`config.mk`:
```
export PLATFORM = ihp-sg13g2
export DESIGN_NAME = cpu_sequencer_flat
export DESIGN_NICKNAME = d
export VERILOG_FILES = /design/src/rtl/cpu_sequencer_if.sv /design/src/rtl/cpu_sequencer.sv /design/src/flat_wrapper.sv
export SDC_FILE = /design/constraint.sdc
export NUM_CORES = 1
export LEC_CHECK = 0
export BUFFER_PORTS_ARGS = -buffer_cell sg13g2_buf_2
export CAP_MARGIN = 20
export CELL_PAD_IN_SITES_DETAIL_PLACEMENT = 1
export CELL_PAD_IN_SITES_GLOBAL_PLACEMENT = 1
export CORE_ASPECT_RATIO = 1.75
export CORE_MARGIN = 20
export CORE_UTILIZATION = 43
export DETAILED_ROUTE_END_ITERATION = 12
export PLACE_DENSITY = 0.85
export SYNTH_ARGS = -nofsm -noshare
export SYNTH_HDL_FRONTEND = slang
export SYNTH_SLANG_ARGS = --single-unit
```
`constraint.sdc`:
```
create_clock -name clk -period 1.5 [get_ports clk]
set_input_delay 0.15 -clock clk [delete_from_list [all_inputs] [get_ports clk]]
set_output_delay 0.15 -clock clk [all_outputs]
set_load 0.02 [all_outputs]
```
`src/rtl/cpu_sequencer_if.sv`:
```
// Instruction-memory fetch port: the sequencer drives req/addr and memory returns ack/rdata.
interface cpu_sequencer_if #(
    parameter int ADDR_W = 32
) ();
    logic              imem_req;
    logic [ADDR_W-1:0] imem_addr;
    logic              imem_ack;
    logic [31:0]       instr_rdata;

    modport master (
        output imem_req,
        output imem_addr,
        input  imem_ack,
        input  instr_rdata
    );

    modport slave (
        input  imem_req,
        input  imem_addr,
        output imem_ack,
        output instr_rdata
    );
endinterface

```
`src/rtl/cpu_sequencer.sv`:
```
// Multi-cycle FETCH/DECODE/EXECUTE/WRITEBACK sequencer: one instruction per ack-cycle + 3 cycles.
// Backpressure comes from imem_ack: FETCH waits up to TIMEOUT cycles, then the core parks in ERROR.
module cpu_sequencer #(
    parameter int                ADDR_W    = 32,
    parameter logic [ADDR_W-1:0] PC_RESET  = '0,
    parameter int                PC_STEP   = 4,
    parameter int                TIMEOUT   = 16,
    parameter logic [31:0]       HALT_WORD = 32'hFFFF_FFFF
) (
    input  logic                   clk,
    input  logic                   rst,
    input  logic                   start,
    input  logic                   stop,
    cpu_sequencer_if.master        imem,
    output logic [31:0]            instruction,
    input  logic                   id_write_en,
    output logic                   rf_write_en,
    output logic                   busy,
    output logic                   halted,
    output logic                   error,
    output logic [31:0]            retired
);

    localparam int                CNT_W    = (TIMEOUT > 1) ? $clog2(TIMEOUT) : 1;
    localparam logic [CNT_W-1:0]  CNT_LAST = CNT_W'(TIMEOUT - 1);
    localparam logic [ADDR_W-1:0] PC_INC   = ADDR_W'(PC_STEP);

    typedef enum logic [2:0] {
        S_IDLE,
        S_FETCH,
        S_DECODE,
        S_EXECUTE,
        S_WRITEBACK,
        S_HALT,
        S_ERROR
    } state_t;

    state_t            state;
    state_t            state_nxt;
    logic              run;
    logic              run_keep;
    logic [CNT_W-1:0]  cnt;
    logic [ADDR_W-1:0] pc;
    logic [31:0]       ir;
    logic              req_q;

    // A stop arriving in WRITEBACK itself still prevents the next fetch.
    assign run_keep = run && !stop;

    always_comb begin
        state_nxt = state;
        case (state)
            S_IDLE:      if (start && !stop) state_nxt = S_FETCH;
            S_FETCH: begin
                if (imem.imem_ack)        state_nxt = S_DECODE;
                else if (cnt == CNT_LAST) state_nxt = S_ERROR;
            end
            S_DECODE:    state_nxt = (ir == HALT_WORD) ? S_HALT : S_EXECUTE;
            S_EXECUTE:   state_nxt = S_WRITEBACK;
            S_WRITEBACK: state_nxt = run_keep ? S_FETCH : S_IDLE;
            default:     state_nxt = state;
        endcase
    end

    always_ff @(posedge clk) begin
        if (rst) begin
            state   <= S_IDLE;
            pc      <= PC_RESET;
            ir      <= '0;
            retired <= '0;
            run     <= 1'b0;
            cnt     <= '0;
            req_q   <= 1'b0;
            busy    <= 1'b0;
            halted  <= 1'b0;
            error   <= 1'b0;
        end else begin
            state  <= state_nxt;
            req_q  <= (state_nxt == S_FETCH);
            busy   <= (state_nxt inside {S_FETCH, S_DECODE, S_EXECUTE, S_WRITEBACK});
            halted <= (state_nxt == S_HALT);
            error  <= (state_nxt == S_ERROR);
            case (state)
                S_IDLE: if (start && !stop) run <= 1'b1;
                S_FETCH: begin
                    if (stop) run <= 1'b0;
                    if (imem.imem_ack) begin
                        ir  <= imem.instr_rdata;
                        cnt <= '0;
                    end else if (cnt == CNT_LAST) begin
                        cnt <= '0;
                    end else begin
                        cnt <= cnt + CNT_W'(1);
                    end
                end
                S_DECODE, S_EXECUTE: if (stop) run <= 1'b0;
                S_WRITEBACK: begin
                    if (stop) run <= 1'b0;
                    pc      <= pc + PC_INC;
                    retired <= retired + 32'd1;
                end
                default: ;
            endcase
        end
    end

    assign imem.imem_req  = req_q;
    assign imem.imem_addr = pc;
    assign instruction    = ir;
    // Gated by rst so an instruction caught in WRITEBACK by reset never writes.
    assign rf_write_en    = (state == S_WRITEBACK) && id_write_en && !rst;

endmodule

```
`src/flat_wrapper.sv`:
```
// flat-port wrapper written by rule: the top's interface ports become plain ports
module cpu_sequencer_flat 
#(
    parameter int                ADDR_W    = 32,
    parameter logic [ADDR_W-1:0] PC_RESET  = '0,
    parameter int                PC_STEP   = 4,
    parameter int                TIMEOUT   = 16,
    parameter logic [31:0]       HALT_WORD = 32'hFFFF_FFFF
)
  (clk, rst, start, stop, instruction, id_write_en, rf_write_en, busy, halted, error, retired, imem_imem_req, imem_imem_addr, imem_imem_ack, imem_instr_rdata);
  cpu_sequencer_if #(.ADDR_W(ADDR_W)) imem_i ();
  input  logic clk;
  input  logic rst;
  input  logic start;
  input  logic stop;
  output logic [31:0] instruction;
  input  logic id_write_en;
  output logic rf_write_en;
  output logic busy;
  output logic halted;
  output logic error;
  output logic [31:0] retired;
  output wire logic [$bits(imem_i.imem_req)-1:0] imem_imem_req;
  output wire logic [$bits(imem_i.imem_addr)-1:0] imem_imem_addr;
  input wire logic [$bits(imem_i.imem_ack)-1:0] imem_imem_ack;
  input wire logic [$bits(imem_i.instr_rdata)-1:0] imem_instr_rdata;
  assign imem_imem_req = imem_i.imem_req;
  assign imem_imem_addr = imem_i.imem_addr;
  assign imem_i.imem_ack = imem_imem_ack;
  assign imem_i.instr_rdata = imem_instr_rdata;
  cpu_sequencer #(.ADDR_W(ADDR_W), .PC_RESET(PC_RESET), .PC_STEP(PC_STEP), .TIMEOUT(TIMEOUT), .HALT_WORD(HALT_WORD)) u_core (.clk(clk), .rst(rst), .start(start), .stop(stop), .imem(imem_i), .instruction(instruction), .id_write_en(id_write_en), .rf_write_en(rf_write_en), .busy(busy), .halted(halted), .error(error), .retired(retired));
endmodule
```
# Yosys cells after proc, flatten, opt, wreduce, memory -nomap -nowiden
# Cells that the tools add are included.
op_classes:
  add_sub_neg: 3
  n_eq_ne: 14
  n_mux: 11
  reduce_logical: 12
ops:
  columns: ["operator", "n"]
  rows:
  - ["$add A32 B1 Y32 const B", 1]
  - ["$add A32 B3 Y32 const B", 1]
  - ["$eq A32 B32 Y1 const B", 1]
  - ["$pmux W3 S5", 1]
  - ["$eq A3 B2 Y1 const B", 4]
  - ["$eq A3 B3 Y1 const B", 4]
  - ["$mux W3", 4]
  - ["$mux W4", 2]
  - ["$eq A3 B1 Y1 const B", 2]
  - ["$add A4 B1 Y4 const B", 1]
  - ["$eq A4 B4 Y1 const B", 1]
  - ["$logic_and A1 B1 Y1", 4]
  - ["$ne A2 B1 Y1 const B", 2]
  - ["$reduce_bool A4 Y1", 1]
  - ["$reduce_or A4 Y1", 1]
  - ["$logic_not A3 Y1", 1]
  - ["$mux W1", 3]
  - ["$reduce_and A3 Y1", 1]
  - ["$logic_not A1 Y1", 2]
  - ["$pmux W1 S2", 1]
  - ["$reduce_and A2 Y1", 1]
  - ["$reduce_bool A2 Y1", 1]
totals:
  register_bits: 108
  in_bits: 38
  out_inout_bits: 101

# Logic depth before layout (Yosys ltp)
# Gate-level depths: netlist (run 1).
depth:
  depth_word: 6
  mapped_depth: 8
  mapped_depth_nobuf: 5

# Least setup slack after synthesis (run 1)
# Ideal clock, no wire load.
synth_path:
  path_type: "reg-to-reg"
  start: "register u_core.retired[9]"
  end: "register u_core.retired[21]"
  setup_time_ps: 124
  t_arrival_ps: 1145
  setup_slack_ps: 231
  path_stages_with_launch: 6
  period_less_slack_ps: 1269
  cell_sequence: "dfrbpq_1 -> nand4_1 -> nor4_2 -> nand3_1 -> or3_1 -> a21oi_2"
synth_via:
  elab_chain_len: 1
synth_lines:
  columns: ["item", "line_no", "rtl"]
  rows:
  - ["start, declared", "cpu_sequencer.sv:21", "output logic [31:0] retired"]
  - ["start signal, assigned", "cpu_sequencer.sv:100", "retired <= retired + 32'd1;"]
  - ["$add A32 B1 Y32", "cpu_sequencer.sv:100", null]
# No other way between the ends.
# A chain may end at the register's enable or synchronous reset.

# Worst setup path in the final report (run 1)
layout_path:
  start: "register u_core.retired[10]"
  end: "register u_core.retired[30]"
# Same word-level chain as after synthesis.

==> results of run 1 <==
==> critical path, stage by stage, from the launching register on <==
cell and delay [ns]:
dfrbpq_1 0.23, nand4_1 0.13, buf_2 0.12, nor4_2 0.19
nand3_1 0.11, buf_2 0.11, buf_1 0.13, or3_1 0.15
a21oi_1 0.08
==> metal layers <==
| layer | vias up | part of all wire |
|---|---|---|
| Metal1 | 2411 | - |
| Metal2 | 2048 | 0.57 |
| Metal3 | 55 | 0.42 |
| Metal4 | 0 | 0.014 |
| Metal5 | - | 0 |
==> cell usage after synthesis (3+ instances only) <==
library cell    n  share of area
nand2b_1        7         0.0068
nor4_2          3         0.0070
nor3_2          3         0.0052
and2_1          5         0.0049
a21oi_1        55          0.053
nor4_1          6         0.0070
xnor2_1        11          0.017
or3_1          17          0.023
o21ai_1        21          0.020
nor2_1         61          0.047
xor2_1         33          0.051
nor2b_1         6         0.0058
dfrbpq_1      106           0.56
buf_4           3         0.0047
a21o_1          3         0.0041
and3_1          3         0.0041
inv_1          11         0.0064
buf_1          26          0.020
buf_2           3         0.0029
nor3_1          6         0.0058
nand2_1        96          0.075
nand4_1        28          0.033
nand3_1        21          0.020
==> logic make-up after synthesis <==
logic type             share of synthesized area
XOR/XNOR                                 0.06832
flip-flops                                0.5555
buffers and inverters                    0.03669
multiplexers                            0.001941
AND/OR/NAND/NOR                           0.2527
AO/OA/AOI/OAI                            0.08326
other                                   0.001553
==> how the worst max path moves through the flow <==
stage                                   from                   endpoint  cells past startpoint
global route        u_core.imem.imem_addr[2]  u_core.imem.imem_addr[22]                      8
floorplan                  u_core.retired[9]         u_core.retired[21]                      5
global placement             u_core.state[1]         u_core.retired[11]                      7
CTS                          u_core.state[1]         u_core.retired[11]                      7
finish                    u_core.retired[10]         u_core.retired[30]                      8
detailed placement           u_core.state[1]         u_core.retired[11]                      7
==> area by class of cell <==
type / count / area, sq um
Clock inverter: 6 / 32.66
Tie cell: 108 / 783.8
Multi-Input combinational cell: 396 / 3812
Inverter: 11 / 59.88
Timing Repair Buffer: 192 / 1686
Fill cell: 1434 / 8637
Clock buffer: 17 / 749.3
Sequential cell: 106 / 5196
==> state kept, by name, summed over array words and instances, names as in the netlist <==
name / cells
u_core.instruction: 32
u_core.retired: 32
u_core.imem.imem_addr: 30
u_core.cnt: 4
u_core.state: 3
u_core.busy: 1
u_core.error: 1
u_core.halted: 1
u_core.imem.imem_req: 1
u_core.run: 1
==> timing repair <==
item	CTS	global route
pin swaps	0	5
setup buffers	0	5
endpoints found under the setup margin	2	20
gates resized for setup	1	6
hold buffers	0	0
==> power groups by stage <==
| stage | combinational, mW | clock (mW) | sequential [mW] |
|---|---|---|---|
| after detailed placement | 0.268 | 0 | 3.95 |
| after CTS | 0.269 | 2.49 | 3.92 |
| after floorplan | 0.142 | 0 | 3.96 |
| after global placement | 0.260 | 0 | 3.95 |
| after global routing | 0.307 | 2.60 | 3.92 |
| final | 0.275 | 2.45 | 3.92 |
==> per-stage QoR <==
step	setup WS (ns)	hold slack [ns]	instance area, sq um
after floorplan	0.2310	0.2558	10120
after global placement	0.09504	0.2985	11470
after detailed placement	0.03156	0.3073	11470
after CTS	0.03169	0.002549	12270
after global routing	0.002094	0.001779	12320
final	0.1010	0.02169	12320
==> summary.txt, run 1 <==
Status - finished, violations left
Failing checks - fanout limit
Placed cells - 808
Std cell rows - 50
Vias - 4,514
CP Max Fanout - 7
Clock buffer count from CTS - 17
Worst vdd ir - 8.481 mV
Final design utilization - 0.5879
Slew Limit Fails - 0
Die W - 151.5 microns
R2R Path End - u_core.retired[30]
Most common cell after layout, fill and taps aside - buf_2
Initial Util - 0.4461
1st-iter DRT viols - 176
Hold Crit Start - imem_instr_rdata[6]
Period utilization - 0.9327
Metal3 Usage GRT - 0.1229
Power density over the cells - 538.8 mW/mm^2
RSZ-0062 raised after global routing - no
H-Tree Depth - 4
Final setup vio count - 0
Area grow syn2layout - 31.79%
Well Taps - 0
Max-fanout violation count - 1
CTS tree - built
Grt total ovfl - 0
Post-DP HPWL - 17.81 mm
Metal4 wire length - 314 microns
Crit path DAT - 1.57 ns
Port bufs - 136
Initial antenna violation count - 0
RR Startpoint - u_core.retired[10]
Max clock buf depth - 2
Slew @ Worst Pin - 0.3168 ns
Nets@finish - 870
NetSw - 1.040 mW
Overall power - 6.638 mW
DR WL/cell - 26.70 microns
Max_cap viols - 0
Vias in the first global route - 4,793
Clock-pin slew on the worst setup and hold paths - 0.03 ns
Yosys warns - 1
Metal2 Track Usage GR - 0.2401
Tot GR Track Use - 0.08686
GRT busiest layer - Metal2
R2R Setup Slk - 0.10 ns
Cells on worst reg2reg path - 8
Mapped cell area - 0.009348 sq mm
First-pass GRT wire length - 34.60 mm
Final Wtd Congestion - 0.5904
Share of cells above drive strength 1 - 0.2141
FF+latch count, synth - 106
Worst slew margin - 0.8737
Post-Route WL - 22.32 mm
Fin cells - 836
Req. time, crit path - 1.67 ns
Hold path endpoint - u_core.instruction[6]
Metal2 WL - 12.72 mm
Clock Sinks - 106
P_int - 5.597 mW
Vias per cell - 5.400
Final min period - 1.399 ns
Worst setup EP type - flip-flop
Fin Setup TNS - 0 ns
Clock power share - 0.369
Reg power frac - 0.590
Metal4 Usage GRT - 0
Worst Clk Skew - 0.009810 ns
Worst hold path type - input port to flip-flop
Syn_area_per_cell - 17.06 sq um
DR pass1 iterations - 4
Root buf cell - buf_8
Latest clock arrival within the worst-skew pair - 0.30 ns
Largest net degree at the start of global routing - 17
Die Area - 0.03560 sq mm
Unique masters post-synth - 34
Synth Instances - 548
Drc violations - 0
Startpoint type of the worst setup path - flip-flop
Top_reg_cell synth - dfrbpq_1
Switching share of total power - 0.1567
Placeable Area - 0.02096 sq mm
Hold Fails Final Rpt - 0
Commonest non-fill, non-tap cells in the layout - 148 x buf_2, 106 x tiehi, 104 x dfrbpq_1, 96 x nand2_1, 60 x nor2_1
Antenna cells - 0
Pleak - 515.9 nW
Metal3 wire len - 9.284 mm
Worst Hold Path Cells - 3
I/O pins - 139
Fmax achieved - 714.8 MHz
Die Height - 235.0 microns
DRT antenna net count - 0
Comb power frac - 0.041
Crit Path Category - flip-flop to flip-flop
Sequential area share after synthesis - 0.5555
Note: power is estimated with default switching activity, not from simulation.
==> run 2: changes to the inputs <==
Clock period 1.5 ns to 1.3 ns, I/O delays scaled along.
==> run 2 against run 1 <==
Sequential share of layout area shrank 3.2 points. Fmax is 8.4% higher. Final cell count grew 9.3%. Critical path depth is 1 lower. Highest routed layer unchanged. The flow still finishes with violations (fanout limit).
==> summary.txt, run 2 (synthesis results as in run 1) <==
Initial Util - 0.4461 (unchanged)
Period utilization - 0.9925 (+0.05990)
Final setup vio count - 0 (unchanged)
Worst Clk Skew - 0.01140 ns (+0.001593 ns)
CP Max Fanout - 8 (+1)
Final min period - 1.290 ns (-0.1087 ns)
Vias per cell - 5.521 (+2.2%)
Die W - 151.5 microns (unchanged)
Crit Path Category - flip-flop to flip-flop
Latest clock arrival within the worst-skew pair - 0.30 ns (about the same)
Initial antenna violation count - 0 (unchanged)
Tot GR Track Use - 0.09017 (+0.003318)
1st-iter DRT viols - 239 (+36%)
Vias in the first global route - 5,046 (+5.3%)
Placeable Area - 0.02096 sq mm (unchanged)
Die Area - 0.03560 sq mm (unchanged)
DR pass1 iterations - 5 (+1)
Die Height - 235.0 microns (unchanged)
Worst setup EP type - flip-flop
Pleak - 461.9 nW (-10%)
Fmax achieved - 775.0 MHz (+8.4%)
Share of cells above drive strength 1 - 0.2440 (+0.02987)
CTS tree - built
Well Taps - 0 (unchanged)
Power density over the cells - 579.0 mW/mm^2 (+7.5%)
Slew @ Worst Pin - 0.2311 ns (-0.08569 ns)
Worst slew margin - 0.9078 (+0.03417)
Switching share of total power - 0.1578 (+0.001119)
H-Tree Depth - 4 (unchanged)
Placed cells - 842 (+4.2%)
First-pass GRT wire length - 35.85 mm (+3.6%)
Antenna cells - 0 (unchanged)
Max clock buf depth - 2 (unchanged)
Overall power - 7.728 mW (+16%)
Largest delay contributor family on the critical path - simple AND/OR/NAND/NOR gates
Port bufs - 136 (unchanged)
Clock buffer count from CTS - 17 (unchanged)
P_int - 6.508 mW (+16%)
Startpoint type of the worst setup path - flip-flop
Reg power frac - 0.584 (-0.006)
Most common cell after layout, fill and taps aside - buf_2
CP peak stage delay - 0.22 ns (about the same)
Crit path buf inv count - 2 (-1)
NetSw - 1.220 mW (+17%)
CP max stage cell - nor4_2
Vias - 5,046 (+12%)
Post-DP HPWL - 18.32 mm (+2.9%)
Root buf cell - buf_8
Comb power frac - 0.052 (+0.011)
Final Wtd Congestion - 0.5990 (+1.5%)
Post-Route WL - 25.27 mm (+13%)
Area grow syn2layout - 42.78%
Nets@finish - 948 (+9.0%)
Max-fanout violation count - 1 (unchanged)
Hold Fails Final Rpt - 0 (unchanged)
RSZ-0062 raised after global routing - yes
Largest net degree at the start of global routing - 17 (unchanged)
Critical path, cell by cell - nand4_1 -> nor4_2 -> nand4_1 -> buf_4 -> buf_1 -> o21ai_1 -> a21oi_2
I/O pins - 139 (unchanged)
Req. time, crit path - 1.48 ns (-0.19 ns)
DRT antenna net count - 0 (unchanged)
Std cell rows - 50 (unchanged)
Status - finished, violations left
Most used cell, CP - nand4_1
Commonest non-fill, non-tap cells in the layout - 157 x buf_2, 106 x tiehi, 97 x dfrbpq_1, 90 x nand2_1, 76 x buf_1
Grt total ovfl - 0 (unchanged)
Slew Limit Fails - 0 (unchanged)
Worst vdd ir - 7.139 mV (-16%)
Fin Setup TNS - 0 ns (unchanged)
Max_cap viols - 0 (unchanged)
DR WL/cell - 27.65 microns (+3.6%)
Crit path DAT - 1.47 ns (-0.10 ns)
Clock-pin slew on the worst setup and hold paths - 0.03 ns (about the same)
Clock power share - 0.364 (-0.005)
Failing checks - fanout limit
Fin cells - 914 (+9.3%)
Clock Sinks - 106 (unchanged)
Drc violations - 0 (unchanged)
Worst hold path type - input port to flip-flop
==> run 2: cell count changes in the layout (fill, tap and decap cells not counted), sizes merged <==
cell	change
buf	+54
dlygate4sd3	+24
==> run 2: final timing paths <==
kind,from,endpoint,slack (ns),depth (start not counted)
max reg2reg,u_core.imem.imem_addr[2],u_core.imem.imem_addr[31],0.01,7
min,imem_instr_rdata[4],u_core.instruction[4],0.01,3
min reg2reg,u_core.instruction[27],u_core.instruction[27],0.32,2
max,u_core.imem.imem_addr[2],u_core.imem.imem_addr[31],0.01,7
==> run 2: routing by layer <==
metal   track usage  wire length [microns]
Metal2       0.2516                  14310
Metal3       0.1249                  10260
Metal4     0.001301                    710
Metal5            0                      0
==> run 2: timing repair <==
item	CTS	global route
hold buffers	13	11
setup endpoints to repair	5	59
endpoints found under the hold margin	13	11
gates resized for setup	3	52
pin swaps	3	33
setup buffers	4	21
==> run 2: area by class of cell <==
class	instances	area [sq um]
Multi-Input combinational cell	396	3901
Sequential cell	106	5209
Tie cell	108	783.8
Clock inverter	6	32.66
Clock buffer	17	749.3
Timing Repair Buffer	270	2611
Inverter	11	59.88
Fill cell	1373	7610
==> run 2: metrics by stage <==
step           hold slack (ns)  setup slack, ns  utilization  cell area (sq um)
2_1_floorplan           0.2358          0.03098            -              10120
3_3_place_gp            0.2987         0.009046       0.5606              11750
3_5_place_dp            0.3085        -0.007656       0.5606              11750
4_1_cts              0.0004285         0.003004       0.6105              12790
5_1_grt                0.01098         -0.07371       0.6369              13350
6_report               0.01221         0.009686       0.6369              13350
==> run 2: worst register-to-register path: stages (launching register included) <==
cell,delay (ns)
dfrbpq_2,0.19
nand4_1,0.15
nor4_2,0.22
nand4_1,0.20
buf_4,0.16
buf_1,0.08
o21ai_1,0.10
a21oi_2,0.07
==> run 2: power by group through the flow <==
stage	clock (mW)	combinational (mW)	sequential, mW
floorplan	0	0.164	4.57
detailed placement	0	0.322	4.56
global route	3.00	0.439	4.52
CTS	2.85	0.348	4.51
global placement	0	0.311	4.55
finish	2.81	0.399	4.52
==> run 3: changes to the inputs <==
Settings changed: CELL_PAD_IN_SITES_DETAIL_PLACEMENT 1 to 0.
==> run 3 against run 2 <==
The flow still finishes with violations (fanout limit). Largest cell class unchanged. Sequential power hardly changed. Setup slack better by 0.014 ns. Largest power group unchanged. Core utilization is 0.57 points lower. Highest routed layer unchanged.
==> summary.txt, run 3 (synthesis results as in run 1) <==
Status - finished, violations left
Failing checks - fanout limit
Critical path, cell by cell - nand4_1 -> nor4_2 -> buf_1 -> buf_1 -> nand3_1 -> buf_4 -> or3_1 -> a21oi_1
RR Startpoint - u_core.imem.imem_addr[5]
Clock-pin slew on the worst setup and hold paths - 0.03 ns (about the same)
I/O pins - 139 (unchanged)
Hold Fails Final Rpt - 0 (unchanged)
CTS tree - built
Hold Slack - 0.01379 ns (+0.001588 ns)
Port bufs - 136 (unchanged)
Most common cell after layout, fill and taps aside - buf_2
Worst vdd ir - 34.58 mV (+380%)
Final min period - 1.276 ns (-0.01394 ns)
Power density over the cells - 580.4 mW/mm^2 (+0.23%)
Clock buffer count from CTS - 17 (unchanged)
Req. time, crit path - 1.47 ns (about the same)
Max-fanout violation count - 1 (unchanged)
Nets@finish - 945 (-0.32%)
Largest net degree at the start of global routing - 17 (unchanged)
Final setup vio count - 0 (unchanged)
Initial Util - 0.4461 (unchanged)
Slew @ Worst Pin - 0.2604 ns (+0.02931 ns)
CP max stage cell - nor4_2
Worst hold path type - input port to flip-flop
Max_cap viols - 0 (unchanged)
R2R Setup Slk - 0.02 ns (about the same)
RSZ-0062 raised after global routing - yes
Largest delay contributor family on the critical path - simple AND/OR/NAND/NOR gates
Pre-CTS setup slack - -0.01631 ns (-0.008655 ns)
Crit path DAT - 1.44 ns (-0.03 ns)
Post-DP HPWL - 16.54 mm (-9.7%)
Placeable Area - 0.02096 sq mm (unchanged)
H-Tree Depth - 4 (unchanged)
Fin worst setup slack - 0.02362 ns (+0.01394 ns)
Startpoint type of the worst setup path - flip-flop
Die W - 151.5 microns (unchanged)
DR pass1 iterations - 4 (-1)
Commonest non-fill, non-tap cells in the layout - 152 x buf_2, 106 x tiehi, 97 x dfrbpq_1, 93 x nand2_1, 80 x buf_1
Final Wtd Congestion - 0.5990 (unchanged)
Cells on worst reg2reg path - 8 (+1)
Antenna cells - 0 (unchanged)
Most used cell, CP - buf_1
Crit path buf inv count - 3 (+1)
Area grow syn2layout - 41.50%
Drc violations - 0 (unchanged)
Worst Clk Skew - 0.007318 ns (-0.004084 ns)
Max clock buf depth - 2 (unchanged)
Worst path depth - 8 (+1)
Worst setup EP type - flip-flop
Fmax achieved - 783.5 MHz (+1.1%)
Grt total ovfl - 0 (unchanged)
Slew Limit Fails - 0 (unchanged)
1st-iter DRT viols - 191 (-20%)
Post-Route WL - 20.78 mm (-18%)
Die Area - 0.03560 sq mm (unchanged)
Vias - 4,743 (-6.0%)
Std cell rows - 50 (unchanged)
Vias in the first global route - 4,731 (-6.2%)
First-pass GRT wire length - 31.71 mm (-12%)
CP peak stage delay - 0.22 ns (about the same)
Crit Path Category - flip-flop to flip-flop
Tot GR Track Use - 0.07857 (-0.01160)
Period utilization - 0.9818 (-0.01072)
Latest clock arrival within the worst-skew pair - 0.30 ns (about the same)
Die Height - 235.0 microns (unchanged)
R2R Path End - u_core.imem.imem_addr[18]
Clock Sinks - 106 (unchanged)
Root buf cell - buf_8
Worst Hold Path Cells - 3 (unchanged)
CP Max Fanout - 5 (-3)
Pleak - 562.3 nW (+22%)
End of the critical path - u_core.imem.imem_addr[18]
Initial antenna violation count - 0 (unchanged)
Share of cells above drive strength 1 - 0.2294 (-0.01456)
Well Taps - 0 (unchanged)
DR WL/cell - 22.81 microns (-18%)
Worst slew margin - 0.8962 (-0.01169)
Vias per cell - 5.206 (-5.7%)
DRT antenna net count - 0 (unchanged)
CP startpoint - u_core.imem.imem_addr[5]
run 3: how the worst min path moves through the flow:
stage	end	slack, ns	start
after floorplan	u_core.instruction[0]	0.24	imem_instr_rdata[0]
after global placement	u_core.instruction[9]	0.30	u_core.instruction[9]
after detailed placement	u_core.instruction[9]	0.30	u_core.instruction[9]
after CTS	u_core.instruction[11]	0.00007	imem_instr_rdata[11]
after global routing	u_core.instruction[1]	0.002	imem_instr_rdata[1]
final	u_core.instruction[26]	0.01	imem_instr_rdata[26]
run 3: through the flow:
stage | total power, mW | utilization | TNS [ns] | instance area [sq um] | instances
2_1_floorplan | 4.737 | - | 0 | 10120 | 654
3_3_place_gp | 4.866 | 0.5606 | 0 | 11750 | 842
3_5_place_dp | 4.873 | 0.5606 | -0.01631 | 11750 | 842
4_1_cts | 7.706 | 0.6169 | 0 | 12930 | 891
5_1_grt | 7.895 | 0.6312 | -0.2154 | 13230 | 911
6_report | 7.676 | 0.6312 | 0 | 13230 | 911
run 3: area by class of cell:
cell class	instances	area (sq um)
Timing Repair Buffer	267	2537
Inverter	11	59.88
Tie cell	108	783.8
Fill cell	1074	7729
Clock inverter	6	32.66
Clock buffer	17	749.3
Multi-Input combinational cell	396	3856
Sequential cell	106	5209
run 3: layer usage:
metal	up-vias	share of wire	wire length, microns	GRT usage
Metal1	2556	-	-	-
Metal2	2094	0.55	11420	0.2098
Metal3	93	0.43	8932	0.1167
Metal4	0	0.020	421	0
Metal5	-	0	0	0
run 3: repair_timing:
item | CTS | global route
hold buffers | 21 | 2
setup buffers | 5 | 18
hold endpoints to repair | 21 | 2
endpoints found under the setup margin | 5 | 57
pin swaps | 4 | 18
resized for setup | 1 | 34
run 3: worst reg2reg max path, stage delays in order (launching register included):
cell      delay (ns)
dfrbpq_1        0.18
nand4_1         0.15
nor4_2          0.22
buf_1           0.13
buf_1           0.08
nand3_1         0.08
buf_4           0.10
or3_1           0.13
a21oi_1         0.08
run 3: where the power goes:
part           total, mW  internal [mW]  switching [mW]
Clock               2.78           1.86           0.927
Combinational      0.377          0.160           0.217
Sequential          4.52           4.49          0.0249
